This run uses the ASAP7 PDK with modified .lib files. The gates' delay, capacitance and power values were changed, so the results differ from those of the original ASAP7. The other PDK files (.lef, .gds, wire RC) are unchanged.

`config.mk`:
```
export PLATFORM = asap7
export DESIGN_NAME = vpu_alu_issue
export DESIGN_NICKNAME = d
export VERILOG_FILES = /design/src/rtl/vpu_pkg.sv /design/src/rtl/vpu_mul_seq.sv /design/src/rtl/vpu_alu_issue.sv
export SDC_FILE = /design/constraint.sdc
export NUM_CORES = 1
export LEC_CHECK = 0
export ABC_AREA = 1
export BUFFER_PORTS_ARGS = -buffer_cell BUFx2_ASAP7_75t_R
export CAP_MARGIN = 0
export CORE_ASPECT_RATIO = 1.2
export CORE_UTILIZATION = 51
export CORNER = TC
export DETAILED_ROUTE_END_ITERATION = 12
export GPL_ROUTABILITY_DRIVEN = 0
export HOLD_SLACK_MARGIN = 12.0
export PLACE_DENSITY = 0.79
export SYNTH_ARGS = -nofsm -noshare
export SYNTH_HDL_FRONTEND = slang
export SYNTH_SLANG_ARGS = --single-unit
export TC_NLDM_LIB_FILES = /design/modified/asap7sc7p5t_AO_RVT_TT_nldm_211120.lib /design/modified/asap7sc7p5t_INVBUF_RVT_TT_nldm_220122.lib /design/modified/asap7sc7p5t_OA_RVT_TT_nldm_211120.lib /design/modified/asap7sc7p5t_SIMPLE_RVT_TT_nldm_211120.lib /design/modified/asap7sc7p5t_SEQ_RVT_TT_nldm_220123.lib
```
`constraint.sdc`:
```
# times in ps, capacitances in fF
create_clock -name clk -period 285 [get_ports clk]
set_input_delay 0 -clock clk [delete_from_list [all_inputs] [get_ports clk]]
set_output_delay 0 -clock clk [all_outputs]
set_load 2 [all_outputs]
```
`src/rtl/vpu_pkg.sv`:
```
// Shared definitions for the VPU ALU issue sequencer: op codes, lane geometry, FSM states.
// VPU_ISSUE_MUL_EN adds the MULSTEP state and makes op 11 (MUL) legal.
package vpu_pkg;

  localparam int VLANES = 8;
  localparam int ELEN   = 16;

  localparam logic [3:0] OP_PASS = 4'd0;
  localparam logic [3:0] OP_ADD  = 4'd1;
  localparam logic [3:0] OP_SUB  = 4'd2;
  localparam logic [3:0] OP_AND  = 4'd3;
  localparam logic [3:0] OP_OR   = 4'd4;
  localparam logic [3:0] OP_XOR  = 4'd5;
  localparam logic [3:0] OP_MAX  = 4'd6;
  localparam logic [3:0] OP_MIN  = 4'd7;
  localparam logic [3:0] OP_SLL  = 4'd8;
  localparam logic [3:0] OP_SRL  = 4'd9;
  localparam logic [3:0] OP_SRA  = 4'd10;
  localparam logic [3:0] OP_MUL  = 4'd11;

  // bit positions inside the one-hot select vector
  localparam int SEL_ADD = 0;
  localparam int SEL_SUB = 1;
  localparam int SEL_AND = 2;
  localparam int SEL_OR  = 3;
  localparam int SEL_XOR = 4;
  localparam int SEL_MAX = 5;
  localparam int SEL_MIN = 6;
  localparam int SEL_SLL = 7;
  localparam int SEL_SRL = 8;
  localparam int SEL_SRA = 9;

`ifdef VPU_ISSUE_MUL_EN
  typedef enum logic [1:0] {
    ST_IDLE    = 2'd0,
    ST_ISSUE   = 2'd1,
    ST_MULSTEP = 2'd2,
    ST_DONE    = 2'd3
  } vpu_state_e;
`else
  typedef enum logic [1:0] {
    ST_IDLE  = 2'd0,
    ST_ISSUE = 2'd1,
    ST_DONE  = 2'd3
  } vpu_state_e;
`endif

  function automatic logic op_legal(input logic [3:0] op);
`ifdef VPU_ISSUE_MUL_EN
    return (op <= OP_MUL);
`else
    return (op <= OP_SRA);
`endif
  endfunction

  // PASS and MUL carry no direct select; MUL is sequenced through the adder
  function automatic logic [9:0] op_sel(input logic [3:0] op);
    logic [9:0] s;
    s = '0;
    case (op)
      OP_ADD:  s[SEL_ADD] = 1'b1;
      OP_SUB:  s[SEL_SUB] = 1'b1;
      OP_AND:  s[SEL_AND] = 1'b1;
      OP_OR:   s[SEL_OR]  = 1'b1;
      OP_XOR:  s[SEL_XOR] = 1'b1;
      OP_MAX:  s[SEL_MAX] = 1'b1;
      OP_MIN:  s[SEL_MIN] = 1'b1;
      OP_SLL:  s[SEL_SLL] = 1'b1;
      OP_SRL:  s[SEL_SRL] = 1'b1;
      OP_SRA:  s[SEL_SRA] = 1'b1;
      default: s = '0;
    endcase
    return s;
  endfunction

endpackage

```
`src/rtl/vpu_mul_seq.sv`:
```
// Shift-and-add multiply sequencer: one partial product per step through the shared ALU adder.
// Only instantiated when VPU_ISSUE_MUL_EN is defined.
module vpu_mul_seq
  import vpu_pkg::*;
(
  input  logic            clk,
  input  logic            rst_n,
  input  logic            i_start,
  input  logic            i_step,
  input  logic [ELEN-1:0] i_a,
  input  logic [ELEN-1:0] i_b,
  input  logic [ELEN-1:0] i_sum,
  output logic [ELEN-1:0] o_acc,
  output logic [ELEN-1:0] o_addend,
  output logic            o_last
);

  logic [ELEN-1:0] r_a;
  logic [ELEN-1:0] r_b;
  logic [ELEN-1:0] r_acc;
  logic [3:0]      r_step;

  always_ff @(posedge clk or negedge rst_n) begin
    if (!rst_n) begin
      r_a    <= '0;
      r_b    <= '0;
      r_acc  <= '0;
      r_step <= '0;
    end else if (i_start) begin
      // start wins over step so the last step of one element can load the next
      r_a    <= i_a;
      r_b    <= i_b;
      r_acc  <= '0;
      r_step <= '0;
    end else if (i_step) begin
      r_acc  <= i_sum;
      r_step <= r_step + 4'd1;
    end
  end

  assign o_acc    = r_acc;
  assign o_addend = r_b[r_step] ? (r_a << r_step) : '0;
  assign o_last   = (r_step == 4'd15);

endmodule

```
`src/rtl/vpu_alu_issue.sv`:
```
// Issues vector requests one 16-bit element per cycle to an external combinational ALU.
// Define VPU_ISSUE_MUL_EN to enable MUL (op 11) via the vpu_mul_seq shift-and-add sequencer.
//
// state   | meaning
// IDLE    | req_ready high, waiting for a request
// ISSUE   | drive element r_elem to the ALU, store result into its lane
// MULSTEP | one of 16 shift-and-add steps of a MUL element (MUL build only)
// DONE    | rsp_valid high, response held until rsp_ready
module vpu_alu_issue
  import vpu_pkg::*;
(
  input  logic                   clk,
  input  logic                   rst_n,
  input  logic                   req_valid,
  output logic                   req_ready,
  input  logic [3:0]             req_op,
  input  logic [2:0]             req_vlen,
  input  logic [VLANES*ELEN-1:0] req_vs1,
  input  logic [VLANES*ELEN-1:0] req_vs2,
  input  logic                   req_bcast,
  output logic                   alu_enable,
  output logic                   alu_addsel,
  output logic                   alu_subsel,
  output logic                   alu_andsel,
  output logic                   alu_orsel,
  output logic                   alu_xorsel,
  output logic                   alu_maxsel,
  output logic                   alu_minsel,
  output logic                   alu_sllsel,
  output logic                   alu_srlsel,
  output logic                   alu_srasel,
  output logic [ELEN-1:0]        alu_ds1,
  output logic [ELEN-1:0]        alu_ds2,
  input  logic [ELEN-1:0]        alu_rd,
  input  logic                   alu_gt,
  input  logic                   alu_eq,
  output logic                   rsp_valid,
  input  logic                   rsp_ready,
  output logic [VLANES*ELEN-1:0] rsp_vd,
  output logic [VLANES-1:0]      rsp_gt,
  output logic [VLANES-1:0]      rsp_eq,
  output logic                   rsp_err
);

  vpu_state_e r_state, w_state_nxt;
  logic                   r_live;
  logic [3:0]             r_op;
  logic [2:0]             r_vlen;
  logic [2:0]             r_elem;
  logic [VLANES*ELEN-1:0] r_vs1;
  logic [VLANES*ELEN-1:0] r_vs2;
  logic                   r_bcast;
  logic [VLANES*ELEN-1:0] r_vd;
  logic [VLANES-1:0]      r_gt;
  logic [VLANES-1:0]      r_eq;
  logic                   r_err;

  logic [9:0]      w_sel;
  logic            w_accept;
  logic            w_last;
  logic            w_store;
  logic [ELEN-1:0] w_st_rd;
  logic            w_st_gt;
  logic            w_st_eq;
  logic [ELEN-1:0] w_ds1_e;
  logic [ELEN-1:0] w_ds2_e;

  // req_ready stays low through reset and rises on the first clock after release
  assign req_ready = r_live && (r_state == ST_IDLE);
  assign w_accept  = req_valid && req_ready;
  assign w_last    = (r_elem == r_vlen);
  assign w_ds1_e   = r_vs1[{r_elem, 4'b0000} +: ELEN];
  assign w_ds2_e   = r_bcast ? r_vs2[ELEN-1:0] : r_vs2[{r_elem, 4'b0000} +: ELEN];

`ifdef VPU_ISSUE_MUL_EN
  logic            w_mul_start;
  logic            w_mul_step;
  logic            w_mul_last;
  logic [2:0]      w_ld_elem;
  logic [ELEN-1:0] w_mul_a;
  logic [ELEN-1:0] w_mul_b;
  logic [ELEN-1:0] w_mul_acc;
  logic [ELEN-1:0] w_mul_addend;

  // from MULSTEP the sequencer reloads with the element after the one being finished
  assign w_ld_elem = (r_state == ST_ISSUE) ? r_elem : (r_elem + 3'd1);
  assign w_mul_a   = r_vs1[{w_ld_elem, 4'b0000} +: ELEN];
  assign w_mul_b   = r_bcast ? r_vs2[ELEN-1:0] : r_vs2[{w_ld_elem, 4'b0000} +: ELEN];

  vpu_mul_seq u_mul_seq (
    .clk      (clk),
    .rst_n    (rst_n),
    .i_start  (w_mul_start),
    .i_step   (w_mul_step),
    .i_a      (w_mul_a),
    .i_b      (w_mul_b),
    .i_sum    (alu_rd),
    .o_acc    (w_mul_acc),
    .o_addend (w_mul_addend),
    .o_last   (w_mul_last)
  );
`endif

  always_comb begin
    w_state_nxt = r_state;
    w_sel       = '0;
    alu_enable  = 1'b0;
    alu_ds1     = '0;
    alu_ds2     = '0;
    w_store     = 1'b0;
    w_st_rd     = alu_rd;
    w_st_gt     = alu_gt;
    w_st_eq     = alu_eq;
`ifdef VPU_ISSUE_MUL_EN
    w_mul_start = 1'b0;
    w_mul_step  = 1'b0;
`endif
    case (r_state)
      ST_IDLE: begin
        if (w_accept) w_state_nxt = op_legal(req_op) ? ST_ISSUE : ST_DONE;
      end
      ST_ISSUE: begin
`ifdef VPU_ISSUE_MUL_EN
        // MUL spends its ISSUE cycle loading element 0 into the sequencer
        if (r_op == OP_MUL) begin
          alu_enable     = 1'b1;
          w_sel[SEL_ADD] = 1'b1;
          w_mul_start    = 1'b1;
          w_state_nxt    = ST_MULSTEP;
        end else
`endif
        begin
          alu_enable = (r_op != OP_PASS);
          w_sel      = op_sel(r_op);
          alu_ds1    = w_ds1_e;
          alu_ds2    = w_ds2_e;
          w_store    = 1'b1;
          if (w_last) w_state_nxt = ST_DONE;
        end
      end
`ifdef VPU_ISSUE_MUL_EN
      ST_MULSTEP: begin
        alu_enable     = 1'b1;
        w_sel[SEL_ADD] = 1'b1;
        alu_ds1        = w_mul_acc;
        alu_ds2        = w_mul_addend;
        w_mul_step     = 1'b1;
        if (w_mul_last) begin
          w_store = 1'b1;
          w_st_gt = 1'b0;
          w_st_eq = 1'b0;
          if (w_last) w_state_nxt = ST_DONE;
          else        w_mul_start = 1'b1;
        end
      end
`endif
      ST_DONE: begin
        if (rsp_ready) w_state_nxt = ST_IDLE;
      end
      default: w_state_nxt = ST_IDLE;
    endcase
  end

  assign alu_addsel = w_sel[SEL_ADD];
  assign alu_subsel = w_sel[SEL_SUB];
  assign alu_andsel = w_sel[SEL_AND];
  assign alu_orsel  = w_sel[SEL_OR];
  assign alu_xorsel = w_sel[SEL_XOR];
  assign alu_maxsel = w_sel[SEL_MAX];
  assign alu_minsel = w_sel[SEL_MIN];
  assign alu_sllsel = w_sel[SEL_SLL];
  assign alu_srlsel = w_sel[SEL_SRL];
  assign alu_srasel = w_sel[SEL_SRA];

  always_ff @(posedge clk or negedge rst_n) begin
    if (!rst_n) begin
      r_state <= ST_IDLE;
      r_live  <= 1'b0;
      r_op    <= '0;
      r_vlen  <= '0;
      r_elem  <= '0;
      r_vs1   <= '0;
      r_vs2   <= '0;
      r_bcast <= 1'b0;
      r_vd    <= '0;
      r_gt    <= '0;
      r_eq    <= '0;
      r_err   <= 1'b0;
    end else begin
      r_state <= w_state_nxt;
      r_live  <= 1'b1;
      if (w_accept) begin
        // lanes above vlen, and every lane of an illegal op, stay zero
        r_op    <= req_op;
        r_vlen  <= req_vlen;
        r_vs1   <= req_vs1;
        r_vs2   <= req_vs2;
        r_bcast <= req_bcast;
        r_elem  <= '0;
        r_vd    <= '0;
        r_gt    <= '0;
        r_eq    <= '0;
        r_err   <= ~op_legal(req_op);
      end else if (w_store) begin
        r_vd[{r_elem, 4'b0000} +: ELEN] <= w_st_rd;
        r_gt[r_elem]                    <= w_st_gt;
        r_eq[r_elem]                    <= w_st_eq;
        if (!w_last) r_elem <= r_elem + 3'd1;
      end
    end
  end

  assign rsp_valid = (r_state == ST_DONE);
  assign rsp_vd    = r_vd;
  assign rsp_gt    = r_gt;
  assign rsp_eq    = r_eq;
  assign rsp_err   = r_err;

endmodule

```
`asap7_excerpts/config.mk`:
```
# From asap7/config.mk (excerpt)
# The design's config.mk overrides what is set with ?=.
export DONT_USE_CELLS          = *x1p*_ASAP7* *xp*_ASAP7*
export DONT_USE_CELLS          += SDF* ICG*
export IO_PLACER_H             ?= M4
export IO_PLACER_V             ?= M5
export MIN_ROUTING_LAYER       ?= M2
export MIN_CLK_ROUTING_LAYER   ?= M4
export MAX_ROUTING_LAYER       ?= M7
```
`asap7_excerpts/tech.lef`:
```
# From asap7/lef/asap7_tech_1x_201209.lef (excerpt)
LAYER M2
  TYPE ROUTING ;
  DIRECTION HORIZONTAL ;
  WIDTH 0.018 ;
  PITCH 0.045 0.036 ;
END M2
LAYER M3
  TYPE ROUTING ;
  DIRECTION VERTICAL ;
  PITCH 0.036 ;
  WIDTH 0.018 ;
END M3
LAYER M4
  TYPE ROUTING ;
  DIRECTION HORIZONTAL ;
  PITCH 0.048 ;
  WIDTH 0.024 ;
END M4
LAYER M5
  TYPE ROUTING ;
  DIRECTION VERTICAL ;
  PITCH 0.048 ;
  WIDTH 0.024 ;
END M5
LAYER M6
  TYPE ROUTING ;
  DIRECTION HORIZONTAL ;
  PITCH 0.064 ;
  WIDTH 0.032 ;
END M6
LAYER M7
  TYPE ROUTING ;
  DIRECTION VERTICAL ;
  PITCH 0.064 ;
  WIDTH 0.032 ;
  TYPE ROUTING ;
  DIRECTION VERTICAL ;
END M7
# From asap7/lef/asap7sc7p5t_28_R_1x_220121a.lef (excerpt)
SITE asap7sc7p5t
  CLASS CORE ;
  SIZE 0.054 BY 0.270 ;
END asap7sc7p5t
```
`asap7_excerpts/setRC.tcl`:
```
# From asap7/setRC.tcl (excerpt)
# Resistance in kohm and capacitance in fF, per um of wire. Final timing uses extracted values instead.
set_layer_rc -layer M2 -resistance 4.62311E-02 -capacitance 1.84542E-01
set_layer_rc -layer M3 -resistance 3.63251E-02 -capacitance 1.53955E-01
set_layer_rc -layer M4 -resistance 2.03083E-02 -capacitance 1.89434E-01
set_layer_rc -layer M5 -resistance 1.93005E-02 -capacitance 1.71593E-01
set_layer_rc -layer M6 -resistance 1.18619E-02 -capacitance 1.76146E-01
set_layer_rc -layer M7 -resistance 1.25311E-02 -capacitance 1.47030E-01
set_wire_rc -signal -resistance 3.23151E-02 -capacitance 1.73323E-01
set_wire_rc -clock -resistance 5.13971E-02 -capacitance 1.44549E-01
```
`asap7_excerpts/modified/cells.lib`:
```
/* modified .lib (not the original values) */
/* An excerpt, not the whole library; the values are the modified ones that the flow read. It holds,
   for a selection of cell families, the type with the most total area after synthesis (run 1). Some
   cells of the worst setup path after synthesis (run 1) are included. Some of that path's arcs have
   their delay table, with only the index points near the path's slews and loads. Of an arc's
   conditions, only those that set its delay on the path are kept. Further tables are examples, with
   their first few index points only. All files have the units and conditions of the first.
   Everything else is left out. */
/* /design/modified/asap7sc7p5t_AO_RVT_TT_nldm_211120.lib (modified) */
library (asap7sc7p5t_AO_RVT_TT_nldm_211120) {
  delay_model : table_lookup;
  capacitive_load_unit (1,ff);
  leakage_power_unit : "1pW";
  time_unit : "1ps";
  voltage_unit : "1V";
  input_threshold_pct_fall : 50;
  input_threshold_pct_rise : 50;
  nom_voltage : 0.7;
  output_threshold_pct_fall : 50;
  output_threshold_pct_rise : 50;
  slew_lower_threshold_pct_fall : 10;
  slew_lower_threshold_pct_rise : 10;
  slew_upper_threshold_pct_fall : 90;
  slew_upper_threshold_pct_rise : 90;
  lu_table_template (delay_template_7x7_x1) {
    variable_1 : input_net_transition;
    variable_2 : total_output_net_capacitance;
  }
  cell (AOI21x1_ASAP7_75t_R) {
    area : 0.11664;
    leakage_power () {
      value : 95.2193;
    }
    pin (Y) {
      direction : output;
      function : "(!A1 * !B) + (!A2 * !B)";
      max_capacitance : 23.04;
      timing () {
        related_pin : "A1";
        timing_sense : negative_unate;
        timing_type : combinational;
        cell_rise (delay_template_7x7_x1) {
          index_1 ("5, 10, 20");
          index_2 ("0.36, 0.72");
          values ( \
            "10.6912, 12.6906", \
            "12.3231, 14.3035", \
            "14.758, 17.1421" \
          );
        }
      }
    }
    pin (A1) {
      direction : input;
      capacitance : 0.890016;
      rise_capacitance : 0.879064;
      fall_capacitance : 0.890016;
    }
    pin (A2) {
      direction : input;
      capacitance : 0.770631;
      rise_capacitance : 0.770631;
      fall_capacitance : 0.769972;
    }
    pin (B) {
      direction : input;
      capacitance : 0.907496;
      rise_capacitance : 0.907496;
      fall_capacitance : 0.90592;
    }
  }
}
/* /design/modified/asap7sc7p5t_INVBUF_RVT_TT_nldm_220122.lib (modified) */
library (asap7sc7p5t_INVBUF_RVT_TT_nldm_211120) {
  lu_table_template (delay_template_7x7_x1) {
    variable_1 : input_net_transition;
    variable_2 : total_output_net_capacitance;
  }
  cell (BUFx12f_ASAP7_75t_R) {
    area : 0.26244;
    pin (Y) {
      direction : output;
      function : "A";
      max_capacitance : 368.64;
      timing () {
        related_pin : "A";
        timing_sense : positive_unate;
        timing_type : combinational;
        cell_fall (delay_template_7x7_x1) {
          index_1 ("20, 40, 80");
          index_2 ("5.76, 11.52, 23.04");
          values ( \
            "22.4874, 24.9399, 29.0267", \
            "28.6924, 31.2259, 35.4256", \
            "37.1884, 39.9288, 44.3174" \
          );
        }
      }
    }
    pin (A) {
      direction : input;
      capacitance : 2.06173;
      rise_capacitance : 2.06173;
      fall_capacitance : 2.06044;
    }
  }
  cell (BUFx2_ASAP7_75t_R) {
    area : 0.0729;
    leakage_power () {
      value : 103.684;
    }
    pin (Y) {
      direction : output;
      function : "A";
      max_capacitance : 92.16;
    }
    pin (A) {
      direction : input;
      capacitance : 0.470166;
      rise_capacitance : 0.470166;
      fall_capacitance : 0.470122;
    }
  }
  cell (INVx1_ASAP7_75t_R) {
    area : 0.04374;
    leakage_power () {
      value : 74.6918;
    }
    pin (Y) {
      direction : output;
      function : "!A";
      max_capacitance : 46.08;
    }
    pin (A) {
      direction : input;
      capacitance : 0.545537;
      rise_capacitance : 0.545537;
      fall_capacitance : 0.545289;
    }
  }
  cell (INVx4_ASAP7_75t_R) {
    area : 0.08748;
    pin (Y) {
      direction : output;
      function : "!A";
      max_capacitance : 184.32;
      timing () {
        related_pin : "A";
        timing_sense : negative_unate;
        timing_type : combinational;
        cell_fall (delay_template_7x7_x1) {
          index_1 ("20, 40, 80");
          index_2 ("2.88, 5.76, 11.52");
          values ( \
            "10.5593, 14.2366, 19.8965", \
            "13.8295, 18.9715, 26.5865", \
            "18.0032, 25.1204, 35.6915" \
          );
        }
      }
    }
    pin (A) {
      direction : input;
      capacitance : 2.05608;
      rise_capacitance : 2.05577;
      fall_capacitance : 2.05608;
    }
  }
  cell (INVx5_ASAP7_75t_R) {
    area : 0.10206;
    pin (Y) {
      direction : output;
      function : "!A";
      max_capacitance : 184.32;
      timing () {
        related_pin : "A";
        timing_sense : negative_unate;
        timing_type : combinational;
        cell_rise (delay_template_7x7_x1) {
          index_1 ("10, 20, 40");
          index_2 ("5.76, 11.52");
          values ( \
            "11.2273, 16.2783", \
            "14.8591, 20.3719", \
            "20.0718, 27.5452" \
          );
        }
      }
    }
    pin (A) {
      direction : input;
      capacitance : 2.55859;
      rise_capacitance : 2.55812;
      fall_capacitance : 2.55859;
    }
  }
}
/* /design/modified/asap7sc7p5t_OA_RVT_TT_nldm_211120.lib (modified) */
library (asap7sc7p5t_OA_RVT_TT_nldm_211120) {
  lu_table_template (delay_template_7x7_x1) {
    variable_1 : input_net_transition;
    variable_2 : total_output_net_capacitance;
  }
  power_lut_template (power_template_7x7_x1) {
    variable_1 : input_transition_time;
    variable_2 : total_output_net_capacitance;
  }
  cell (OAI22x1_ASAP7_75t_R) {
    area : 0.1458;
    leakage_power () {
      value : 181.222;
    }
    pin (Y) {
      direction : output;
      function : "(!A1 * !A2) + (!B1 * !B2)";
      max_capacitance : 46.08;
      timing () {
        related_pin : "A1";
        timing_sense : negative_unate;
        timing_type : combinational;
        when : "(!A2 * B1 * !B2)";
        cell_rise (delay_template_7x7_x1) {
          index_1 ("5, 10, 20");
          index_2 ("0.72, 1.44, 2.88");
          values ( \
            "9.91114, 12.7484, 18.2883", \
            "11.1068, 13.9525, 19.5376", \
            "13.2985, 16.4042, 22.0205" \
          );
        }
      }
      internal_power () {
        related_pin : "B2";
        when : "(!A1 * A2 * !B1)";
        rise_power (power_template_7x7_x1) {
          index_1 ("5, 10, 20");
          index_2 ("0.72, 1.44");
          values ( \
            "0.294818, 0.295461", \
            "0.290151, 0.290263", \
            "0.286219, 0.287773" \
          );
        }
      }
    }
    pin (A1) {
      direction : input;
      capacitance : 0.877621;
      rise_capacitance : 0.86446;
      fall_capacitance : 0.877621;
    }
    pin (A2) {
      direction : input;
      capacitance : 0.990724;
      rise_capacitance : 0.990724;
      fall_capacitance : 0.989158;
    }
    pin (B1) {
      direction : input;
      capacitance : 0.802573;
      rise_capacitance : 0.801197;
      fall_capacitance : 0.802573;
    }
    pin (B2) {
      direction : input;
      capacitance : 0.919868;
      rise_capacitance : 0.919868;
      fall_capacitance : 0.907166;
    }
  }
}
/* /design/modified/asap7sc7p5t_SIMPLE_RVT_TT_nldm_211120.lib (modified) */
library (asap7sc7p5t_SIMPLE_RVT_TT_nldm_211120) {
  lu_table_template (delay_template_7x7_x1) {
    variable_1 : input_net_transition;
    variable_2 : total_output_net_capacitance;
  }
  power_lut_template (power_template_7x7_x1) {
    variable_1 : input_transition_time;
    variable_2 : total_output_net_capacitance;
  }
  cell (AND2x2_ASAP7_75t_R) {
    area : 0.08748;
    leakage_power () {
      value : 164.765;
    }
    pin (Y) {
      direction : output;
      function : "(A * B)";
      max_capacitance : 92.16;
      timing () {
        related_pin : "A";
        timing_sense : positive_unate;
        timing_type : combinational;
        cell_rise (delay_template_7x7_x1) {
          index_1 ("5, 10, 20");
          index_2 ("1.44, 2.88, 5.76");
          values ( \
            "22.9573, 27.1906, 34.5455", \
            "24.3883, 28.6088, 35.9921", \
            "27.1157, 31.329, 38.6934" \
          );
        }
      }
    }
    pin (A) {
      direction : input;
      capacitance : 0.401161;
      rise_capacitance : 0.401161;
      fall_capacitance : 0.390185;
    }
    pin (B) {
      direction : input;
      capacitance : 0.436847;
      rise_capacitance : 0.436601;
      fall_capacitance : 0.436847;
    }
  }
  cell (NAND2x1_ASAP7_75t_R) {
    area : 0.08748;
    leakage_power () {
      value : 64.7772;
    }
    pin (Y) {
      direction : output;
      function : "(!A) + (!B)";
      max_capacitance : 46.08;
      internal_power () {
        related_pin : "B";
        rise_power (power_template_7x7_x1) {
          index_1 ("5, 10");
          index_2 ("0.72, 1.44, 2.88");
          values ( \
            "0.1842, 0.191528, 0.197462", \
            "0.176954, 0.182695, 0.189335" \
          );
        }
      }
    }
    pin (A) {
      direction : input;
      capacitance : 0.742637;
      rise_capacitance : 0.742637;
      fall_capacitance : 0.715478;
    }
    pin (B) {
      direction : input;
      capacitance : 0.742748;
      rise_capacitance : 0.741632;
      fall_capacitance : 0.742748;
    }
  }
  cell (NAND2x2_ASAP7_75t_R) {
    area : 0.1458;
    pin (Y) {
      direction : output;
      function : "(!A) + (!B)";
      max_capacitance : 92.16;
      timing () {
        related_pin : "B";
        timing_sense : negative_unate;
        timing_type : combinational;
        cell_fall (delay_template_7x7_x1) {
          index_1 ("20, 40");
          index_2 ("5.76, 11.52");
          values ( \
            "20.2058, 29.4711", \
            "26.3719, 37.2083" \
          );
        }
      }
    }
    pin (A) {
      direction : input;
      capacitance : 1.44154;
      rise_capacitance : 1.44154;
      fall_capacitance : 1.38565;
    }
    pin (B) {
      direction : input;
      capacitance : 1.52964;
      rise_capacitance : 1.5286;
      fall_capacitance : 1.52964;
    }
  }
  cell (NOR2x1_ASAP7_75t_R) {
    area : 0.08748;
    leakage_power () {
      value : 65.6502;
    }
    pin (Y) {
      direction : output;
      function : "(!A * !B)";
      max_capacitance : 46.08;
    }
    pin (A) {
      direction : input;
      capacitance : 0.921251;
      rise_capacitance : 0.886644;
      fall_capacitance : 0.921251;
    }
    pin (B) {
      direction : input;
      capacitance : 0.935806;
      rise_capacitance : 0.935806;
      fall_capacitance : 0.933533;
    }
  }
  cell (NOR2x2_ASAP7_75t_R) {
    area : 0.1458;
    pin (Y) {
      direction : output;
      function : "(!A * !B)";
      max_capacitance : 92.16;
      timing () {
        related_pin : "B";
        timing_sense : negative_unate;
        timing_type : combinational;
        cell_fall (delay_template_7x7_x1) {
          index_1 ("20, 40");
          index_2 ("2.88, 5.76, 11.52");
          values ( \
            "24.2109, 32.4269, 47.6897", \
            "31.9812, 42.6753, 59.3042" \
          );
        }
      }
    }
    pin (A) {
      direction : input;
      capacitance : 1.77633;
      rise_capacitance : 1.71363;
      fall_capacitance : 1.77633;
    }
    pin (B) {
      direction : input;
      capacitance : 1.88676;
      rise_capacitance : 1.88676;
      fall_capacitance : 1.88004;
    }
  }
  cell (OR3x1_ASAP7_75t_R) {
    area : 0.08748;
    leakage_power () {
      value : 107.677;
    }
    pin (Y) {
      direction : output;
      function : "(A) + (B) + (C)";
      max_capacitance : 46.08;
      timing () {
        related_pin : "A";
        timing_sense : positive_unate;
        timing_type : combinational;
        cell_rise (delay_template_7x7_x1) {
          index_1 ("5, 10, 20");
          index_2 ("0.72, 1.44, 2.88");
          values ( \
            "18.4935, 22.7473, 30.8312", \
            "20.8228, 25.0685, 33.1651", \
            "24.819, 29.075, 37.1806" \
          );
        }
      }
    }
    pin (A) {
      direction : input;
      capacitance : 0.656575;
      rise_capacitance : 0.656575;
      fall_capacitance : 0.654247;
    }
    pin (B) {
      direction : input;
      capacitance : 0.613899;
      rise_capacitance : 0.601335;
      fall_capacitance : 0.613899;
    }
    pin (C) {
      direction : input;
      capacitance : 0.614216;
      rise_capacitance : 0.60048;
      fall_capacitance : 0.614216;
    }
  }
  cell (TIEHIx1_ASAP7_75t_R) {
    area : 0.04374;
    leakage_power () {
      value : 1.0785;
    }
    pin (H) {
      direction : output;
      function : "1";
    }
  }
  cell (XOR2x2_ASAP7_75t_R) {
    area : 0.16038;
    leakage_power () {
      value : 279.975;
    }
    pin (Y) {
      direction : output;
      function : "(A * !B) + (!A * B)";
      max_capacitance : 92.16;
      timing () {
        related_pin : "A";
        timing_sense : positive_unate;
        timing_type : combinational;
        when : "!B";
        cell_rise (delay_template_7x7_x1) {
          index_1 ("5, 10");
          index_2 ("1.44, 2.88");
          values ( \
            "36.9557, 43.2232", \
            "38.891, 45.1542" \
          );
        }
      }
    }
    pin (A) {
      direction : input;
      capacitance : 0.672211;
      rise_capacitance : 0.612577;
      fall_capacitance : 0.672211;
    }
    pin (B) {
      direction : input;
      capacitance : 0.709583;
      rise_capacitance : 0.709583;
      fall_capacitance : 0.703966;
    }
  }
}
/* /design/modified/asap7sc7p5t_SEQ_RVT_TT_nldm_220123.lib (modified) */
library (asap7sc7p5t_SEQ_RVT_TT_nldm_220123) {
  lu_table_template (delay_template_7x7) {
    variable_1 : input_net_transition;
    variable_2 : total_output_net_capacitance;
  }
  power_lut_template (passive_power_template_7x1) {
    variable_1 : input_transition_time;
  }
  cell (DFFASRHQNx1_ASAP7_75t_R) {
    area : 0.37908;
    leakage_power () {
      value : 334.724;
    }
    pin (QN) {
      direction : output;
      function : "IQN";
      max_capacitance : 46.08;
      timing () {
        related_pin : "CLK";
        timing_sense : non_unate;
        timing_type : rising_edge;
        cell_rise (delay_template_7x7) {
          index_1 ("5, 10");
          index_2 ("2.88, 5.76");
          values ( \
            "74.1018, 90.1839", \
            "76.0727, 92.1558" \
          );
        }
      }
    }
    pin (CLK) {
      direction : input;
      capacitance : 0.476786;
      rise_capacitance : 0.476786;
      fall_capacitance : 0.474929;
      internal_power () {
        when : "(!D * !RESETN * !SETN * !QN)";
        rise_power (passive_power_template_7x1) {
          index_1 ("5, 10");
          values ( \
            "0.283035, 0.279954" \
          );
        }
      }
    }
    pin (D) {
      direction : input;
      capacitance : 0.578529;
      rise_capacitance : 0.578529;
      fall_capacitance : 0.575518;
    }
    pin (RESETN) {
      direction : input;
      capacitance : 0.761984;
      rise_capacitance : 0.761984;
      fall_capacitance : 0.759444;
    }
    pin (SETN) {
      direction : input;
      capacitance : 1.11183;
      rise_capacitance : 1.10956;
      fall_capacitance : 1.11183;
    }
    ff (IQN,IQNN) {
      clear : "!SETN";
      clocked_on : "CLK";
      next_state : "!D";
      preset : "!RESETN";
    }
  }
}
```
(results with the modified .lib)
-- The excerpt's cells in the synthesized netlist (run 1)
- instances and area (library cell ; count ; total area (um2)):
    DFFASRHQNx1 ; 415 ; 157.318
    NAND2x1 ; 362 ; 31.668
    OAI22x1 ; 193 ; 28.139
    INVx1 ; 261 ; 11.416
    BUFx2 ; 76 ; 5.540
    NAND2x2 ; 33 ; 4.811
    NOR2x1 ; 33 ; 2.887
    AOI21x1 ; 16 ; 1.866
    OR3x1 ; 10 ; 0.875
    BUFx12f ; 1 ; 0.262
    INVx5 ; 2 ; 0.204
    XOR2x2 ; 1 ; 0.160
    NOR2x2 ; 1 ; 0.146
    AND2x2 ; 1 ; 0.087
    INVx4 ; 1 ; 0.087
    TIEHIx1 ; 1 ; 0.044
    types not in the excerpt (13) ; 490 ; 53.684
    all cells ; 1897 ; 299.196

-- Cell delays on the worst setup path before layout (run 1)
OpenSTA, ideal clock, no wires.
- path kind: register to register
- launch clock arrival: 0.0 ps
- arcs (library cell ; pins ; edge in and out ; input slew (ps) ; load (fF) ; cell delay (ps) ; output arrival (ps)):
    DFFASRHQNx1 ; CLK->QN ; rise->rise ; 0.0 ; 4.12 ; 79.0 ; 79.0
    INVx2 ; A->Y ; rise->fall ; 56.5 ; 2.43 ; 19.5 ; 98.5
    NAND2x2 ; B->Y ; fall->rise ; 21.9 ; 6.18 ; 27.5 ; 126.1
    INVx4 ; A->Y ; rise->fall ; 38.6 ; 3.76 ; 15.1 ; 141.2
    NAND2x2 ; B->Y ; fall->rise ; 16.5 ; 5.07 ; 22.8 ; 164.0
    NOR2x2 ; B->Y ; rise->fall ; 33.0 ; 3.58 ; 31.6 ; 195.6
    INVx5 ; A->Y ; fall->rise ; 37.1 ; 9.36 ; 23.8 ; 219.4
    NAND2x2 ; B->Y ; rise->fall ; 27.8 ; 9.08 ; 28.3 ; 247.7
    BUFx12f ; A->Y ; fall->fall ; 38.9 ; 8.78 ; 29.7 ; 277.4
    OAI22x1 ; A1->Y ; fall->rise ; 12.0 ; 0.58 ; 11.0 ; 288.4
- data arrival time: 288.4 ps
- data required time: 252.6 ps
- path slack: -35.7 ps

(results with the modified .lib)
==> flow_summary.ini, run 1 <==
[yosys]
avgSynthCellArea_um2 = 0.158
ys.flop_type = DFFASRHQNx1
synth_area_um2 = 299
yosys_warnings = 1
yosysSeqAreaShare_pct = 52.6
ys_ff_latch = 415
synth_cell_type_count = 29
async_reset_ff_share_pct = 100
synthCells = 1897

[final_layout]
final_util_pct = 89.6
syn_to_final_growth_pct = 72.8
antennaDiodeCount = 0
drive_above_1_share_pct = 63.0
nNetsFinal = 4599

[place]
dpl.hpwl_um = 5970
io_buffers = 475
pre_cts_ws_ps = -30.0

[pwr]
switching_share_pct = 42.1
cellInternalPower_mw = 5.81
p_clk_share_pct = 11.6
comb_power_share_pct = 50.6
cellPowerDensity_mw_per_mm2 = 19400
power_mw = 10.0
switchingPower_mw = 4.22
seq_power_share_pct = 37.8
leakage_nw = 393
ir_drop_v = 0.0140

[timing]
setup_violations = 458
fin_hold_ws_ps = -45.7
tightestPinTransition_ps = 267
hold_violations = 71
layout_setup_ws_ps = -124
skew_ps = 12.7
finalSetupTns_ps = -23211
layout_min_cycle_time_ps = 409
rsz0062_at_grt = true
max_slew_margin_pct = 16.5
drv_slew = 0
fin_crit_sh_pct = 143
fmax_mhz = 2450

[outcome]
violations = negative hold slack, negative setup slack
status = finished, violations left

[global_routing]
busiest_layer = M3
grt_pass1_wl_um = 14900
first_global_vias = 25400
grt_overflow = 0
globalRoutem4Util_pct = 4.33
grt.total_usage_pct = 17.1
grt_max_degree = 93
m2_usage_pct = 36.8
use_m3_pct = 37.8

[critical_path]
start_kind = flip-flop
cp_num_buf_inv = 5
crit_type = flip-flop to primary output
path_common_cell = BUFx3
crit_arrival_ps = 409
slowest_delay_ps = 82
endpoint_kind = primary output
crit_chain = BUFx3 > INVx4 > NAND2x2 > BUFx6f > OAI22x1 > OAI21x1 > INVx1 > NAND2x1 > AOI21x1 > BUFx3
slowest_stage = DFFASRHQNx1
cp.depth = 10
crit_required_ps = 285
r2r_cells = 10
path_max_fanout = 7
cp_top_family = buffers and inverters

[die]
core_area_um2 = 577
placementRows = 97
die_area_um2 = 688
die_w_um = 24.1
die_y_um = 28.5
pin_count = 476
start_util_pct = 51.9

[worst_hold_path]
hp-class = input pin to flip-flop
hold-path-cell-count = 4

[cts]
cts_buffers = 24
cts_tree = built
cts_buffer_depth = 3
cts.sinks = 415
ctsHtreeMaxLevel = 1
root_buffer = BUFx8
clk_pin_slew_ps = 27
clk_latency_ps = 101

[routing]
vias = 33900
totalWireLength_um = 13900
ant_nets = 0
routed_via_density = 7.49
dr.pass1.iters = 8
drc_errors = 0
avgRoutedWirePerCell_um = 3.08
drt_iter0_markers = 900

[run]
cap_violations = 0
## power groups by stage
stage | clock (mW) | combinational (mW) | sequential, mW
6_report | 1.16 | 5.08 | 3.79
5_1_grt | 1.18 | 5.17 | 3.80
4_1_cts | 1.12 | 4.43 | 3.63
3_5_place_dp | 0 | 3.80 | 3.59
3_3_place_gp | 0 | 3.75 | 3.57
2_1_floorplan | 0 | 2.89 | 3.48
## Yosys cell counts, types with 2 or more instances
library cell | number | share of area [%]
DFFASRHQNx1 | 415 | 53
NAND2x1 | 362 | 11
OA21x2 | 266 | 9.1
INVx1 | 261 | 3.8
OAI22x1 | 193 | 9.4
OAI21x1 | 89 | 3.5
BUFx2 | 76 | 1.9
NAND2x2 | 33 | 1.6
NOR2x1 | 33 | 0.96
OA22x2 | 32 | 1.6
BUFx3 | 30 | 0.88
AO21x1 | 18 | 0.53
BUFx6f | 18 | 0.88
NAND3x1 | 17 | 0.91
AOI21x1 | 16 | 0.62
OR3x1 | 10 | 0.29
OR4x1 | 8 | 0.27
BUFx4f | 4 | 0.16
INVx2 | 3 | 0.058
BUFx5 | 2 | 0.078
INVx5 | 2 | 0.068
OR2x2 | 2 | 0.058
## final timing paths
path / from / to / slack [ps]
setup reg to reg: r_state[1] / r_vs2[67] / -61
hold / removal: req_vs2[72] / r_vs2[72] / -46
hold reg to reg: rsp_vd[32] / rsp_vd[32] / 60
setup / recovery: r_elem[0] / alu_ds2[15] / -124
max in group asynchronous: rst_n / r_vs1[49] / 81
min in group asynchronous: rst_n / r_vs2[72] / 27
## routing by layer
metal	vias to the layer above	wire length, um
M6	12	19
M3	4878	6970
M7	-	26
M1	10600	-
M2	17300	3270
M5	22	1270
M4	1033	2370
## through the flow
stage / cell area (um^2) / cells
2_1_floorplan: 321 / 2312
3_3_place_gp: 361 / 2977
3_5_place_dp: 361 / 2977
4_1_cts: 458 / 3775
5_1_grt: 517 / 4524
6_report: 517 / 4524
## worst reg2reg max path: stages, from the launching register on
cell         delay, ps
DFFASRHQNx1         78
BUFx3               30
NAND2x2             11
OR2x2               35
INVx3               15
NAND2x2             27
BUFx6f              31
BUFx12f             23
BUFx12f             32
NAND2x2             18
OA21x2              25
## registers in the layout, summed over array words and instances, names as in the netlist
name,cells
rsp_err,1
r_vlen,3
r_elem,3
rsp_gt,8
rsp_vd,128
r_vs2,128
r_state,2
r_op,4
rsp_eq,8
r_vs1,128
r_live,1
r_bcast,1
## final cells by class
class	count	area, um^2
clock buffer	36	8.84
clock inverter	7	0.598
fill	1334	60.0
inverter	268	12.0
multi-input combinational	1083	132
sequential	415	157
tap	194	5.66
tie	416	18.2
timing repair buffer	2105	182
## placed cells by master (no fill, tap or decap)
master,Yosys,final
INVx2,3,2
NAND2x2,33,261
NAND3x2,0,1
BUFx4,0,2
OAI21x1,89,89
OR2x2,2,2
INVx3,1,4
BUFx3,30,73
INVx5,2,4
NAND3x1,17,16
NOR2x2,1,7
DFFASRHQNx1,415,415
OAI22x1,193,193
BUFx4f,4,19
AOI21x1,16,16
BUFx8,0,5
BUFx16f,0,22
OR3x2,0,1
OA22x2,32,32
INVx1,261,261
BUFx12f,1,113
OR4x1,8,8
AO21x1,18,18
INVx4,1,4
TIEHIx1,1,416
NOR2x1,33,27
NAND2x1,362,135
AND2x2,1,1
OR3x1,10,9
BUFx6f,18,80
XOR2x2,1,1
OA21x2,266,266
BUFx2,76,1827
## cells by family (layout without fill, tap and decap cells)
kind of cell,after synthesis,after routing,share of synthesized area (%)
AOI/OAI and AO/OA,614,614,24.7
xor gates and xnor gates,1,1,0.0536
buffers and inverters,399,2416,7.92
DFF,415,415,52.6
other,1,416,0.0146
and+or+nand+nor,467,468,14.8
## what timing repair did
item,CTS,global route
hold endpoints to repair,829,265
setup endpoints to repair,451,458
setup buffers,52,14
hold buffers,632,755
cloned,72,2
pin swaps,73,44
No activity file was read; power rests on OpenSTA's default activity.
==> inputs of run 2 (changes only) <==
--- a/config.mk
+++ b/config.mk
@@ -15,6 +15,7 @@
 export GPL_ROUTABILITY_DRIVEN = 0
 export HOLD_SLACK_MARGIN = 12.0
 export PLACE_DENSITY = 0.79
+export RECOVER_POWER = 25
 export SYNTH_ARGS = -nofsm -noshare
 export SYNTH_HDL_FRONTEND = slang
 export SYNTH_SLANG_ARGS = --single-unit
(results with the modified .lib)
==> run 2 against run 1 <==
  * The flow still finishes with violations (negative hold slack, negative setup slack)
  * Routed wire length about the same
  * Core utilization decreased by 0.086 points
  * Sequential share of layout area about the same
  * Clock-buffer cell count unchanged
  * Critical endpoint unchanged
  * Largest power group unchanged
==> flow_summary.ini, run 2 (same netlist as run 1, synthesis figures left out) <==
[timing]
skew_ps = 10.6
layout_setup_ws_ps = -121
drv_slew = 0
hold_violations = 71
max_slew_margin_pct = 18.5
layout_min_cycle_time_ps = 406
rsz0062_at_grt = true
fin_crit_sh_pct = 142
finalSetupTns_ps = -23340
tightestPinTransition_ps = 261
setup_violations = 458
fin_hold_ws_ps = -42.3
fmax_mhz = 2460

[critical_path]
start_kind = flip-flop
endpoint_kind = primary output
slowest_delay_ps = 82
crit_chain = BUFx3 > INVx4 > NAND2x2 > BUFx6f > OAI22x1 > OAI21x1 > INVx1 > NAND2x1 > AOI21x1 > BUFx3
slowest_stage = DFFASRHQNx1
path_max_fanout = 7
crit_type = flip-flop to primary output
path_common_cell = BUFx3
crit_arrival_ps = 406
crit_required_ps = 285

[cts]
clk_pin_slew_ps = 23
cts.sinks = 415
cts_tree = built
clk_latency_ps = 99
cts_buffers = 24
root_buffer = BUFx8
cts_buffer_depth = 3
ctsHtreeMaxLevel = 1

[routing]
top_layer = M7
totalWireLength_um = 13900
routed_via_density = 7.44
drt-m2-wl_um = 3270
avgRoutedWirePerCell_um = 3.08
dr.pass1.iters = 4
wl_m4_um = 2370
vias = 33700
route.m3.wl_um = 6980
drt_iter0_markers = 974
ant_nets = 0
drc_errors = 0

[outcome]
violations = negative hold slack, negative setup slack
status = finished, violations left

[global_routing]
grt_overflow = 0
grt_max_degree = 93
grt.total_usage_pct = 17.1
grt_pass1_wl_um = 14900
first_global_vias = 25400

[die]
die_area_um2 = 688
core_area_um2 = 577
die_w_um = 24.1
pin_count = 476
die_y_um = 28.5
start_util_pct = 51.9
placementRows = 97

[final_layout]
fin_cells = 4524
antennaDiodeCount = 0
final_cell_mix = BUFx2, TIEHIx1, DFFASRHQNx1, OA21x2
fillCellCount = 1348
final_common_cell = BUFx2
drive_above_1_share_pct = 63.0
syn_to_final_growth_pct = 72.6
nNetsFinal = 4599
final_util_pct = 89.5

[place]
post-place-cells = 2977
io_buffers = 475
dpl.hpwl_um = 5970

[pwr]
leakage_nw = 393
ir_drop_v = 0.0140
cellPowerDensity_mw_per_mm2 = 19400

[run]
cap_violations = 0

[worst_hold_path]
hp-class = input pin to flip-flop
-- run 2: changes by cell type in the layout (fill, tap and decap cells not counted) --
cell,before,now
BUFx8,5,4
BUFx2,1827,1836
BUFx6f,80,75
BUFx3,73,69
BUFx4,2,3
-- run 2: timing repair --
item	4_1_cts	5_1_grt
cloned	72	2
endpoints found under the setup margin	451	458
hold endpoints to repair	829	265
setup buffers	52	14
hold buffers	632	755
pin swaps	73	44
-- run 2: layout make-up --
cell class	count	area (um^2)	area share [%]
Timing Repair Buffer	2105	182	35.2
Inverter	268	12.0	2.32
Tie cell	416	18.2	3.52
Sequential cell	415	157	30.5
Multi-Input combinational cell	1083	132	25.6
Clock inverter	7	0.598	0.116
Clock buffer	36	8.84	1.71
Tap cell	194	5.66	1.10
-- run 2: where the power goes --
group	switching [mW]	total, mW	leakage, nW	internal (mW)
Combinational	2.76	5.08	294	2.31
Clock	0.648	1.16	11.2	0.515
Sequential	0.809	3.79	86.9	2.98
Total	4.22	10.0	393	5.81
-- run 2: critical path: cells and delay by family, from the launching register on --
family	cells	cell delay, ps
buffers and inverters	5	121
AND/OR/NAND/NOR	2	43
AO/OA/AOI/OAI	3	56
flip-flops	1	82
-- run 2: stage by stage --
step	cell area [um^2]	total power [mW]	worst slack (ps)
3_5_place_dp	361	7.39	-30.0
4_1_cts	458	9.18	-92.2
2_1_floorplan	321	6.38	-33.3
6_report	517	10.0	-121
3_3_place_gp	361	7.32	-27.5
5_1_grt	517	10.1	-126
-- run 2: path summary, 6_finish.rpt --
kind / startpoint / to / slack [ps] / depth (start not counted)
min: req_vs2[72] / r_vs2[72] / -42 / 4
min in group asynchronous: rst_n / rsp_vd[100] / 37 / 6
max: r_elem[0] / alu_ds2[15] / -121 / 10
max in group asynchronous: rst_n / r_vs1[12] / 87 / 7
min reg2reg: rsp_vd[32] / rsp_vd[32] / 60 / 1
max reg2reg: r_state[1] / r_vs2[67] / -62 / 10
-- run 2: per-layer routing --
layer	vias up	track usage (%)
M7	-	0
M6	12	0
M5	30	4.52
M4	983	4.33
M3	4824	37.8
M2	17200	36.8
M1	10600	-
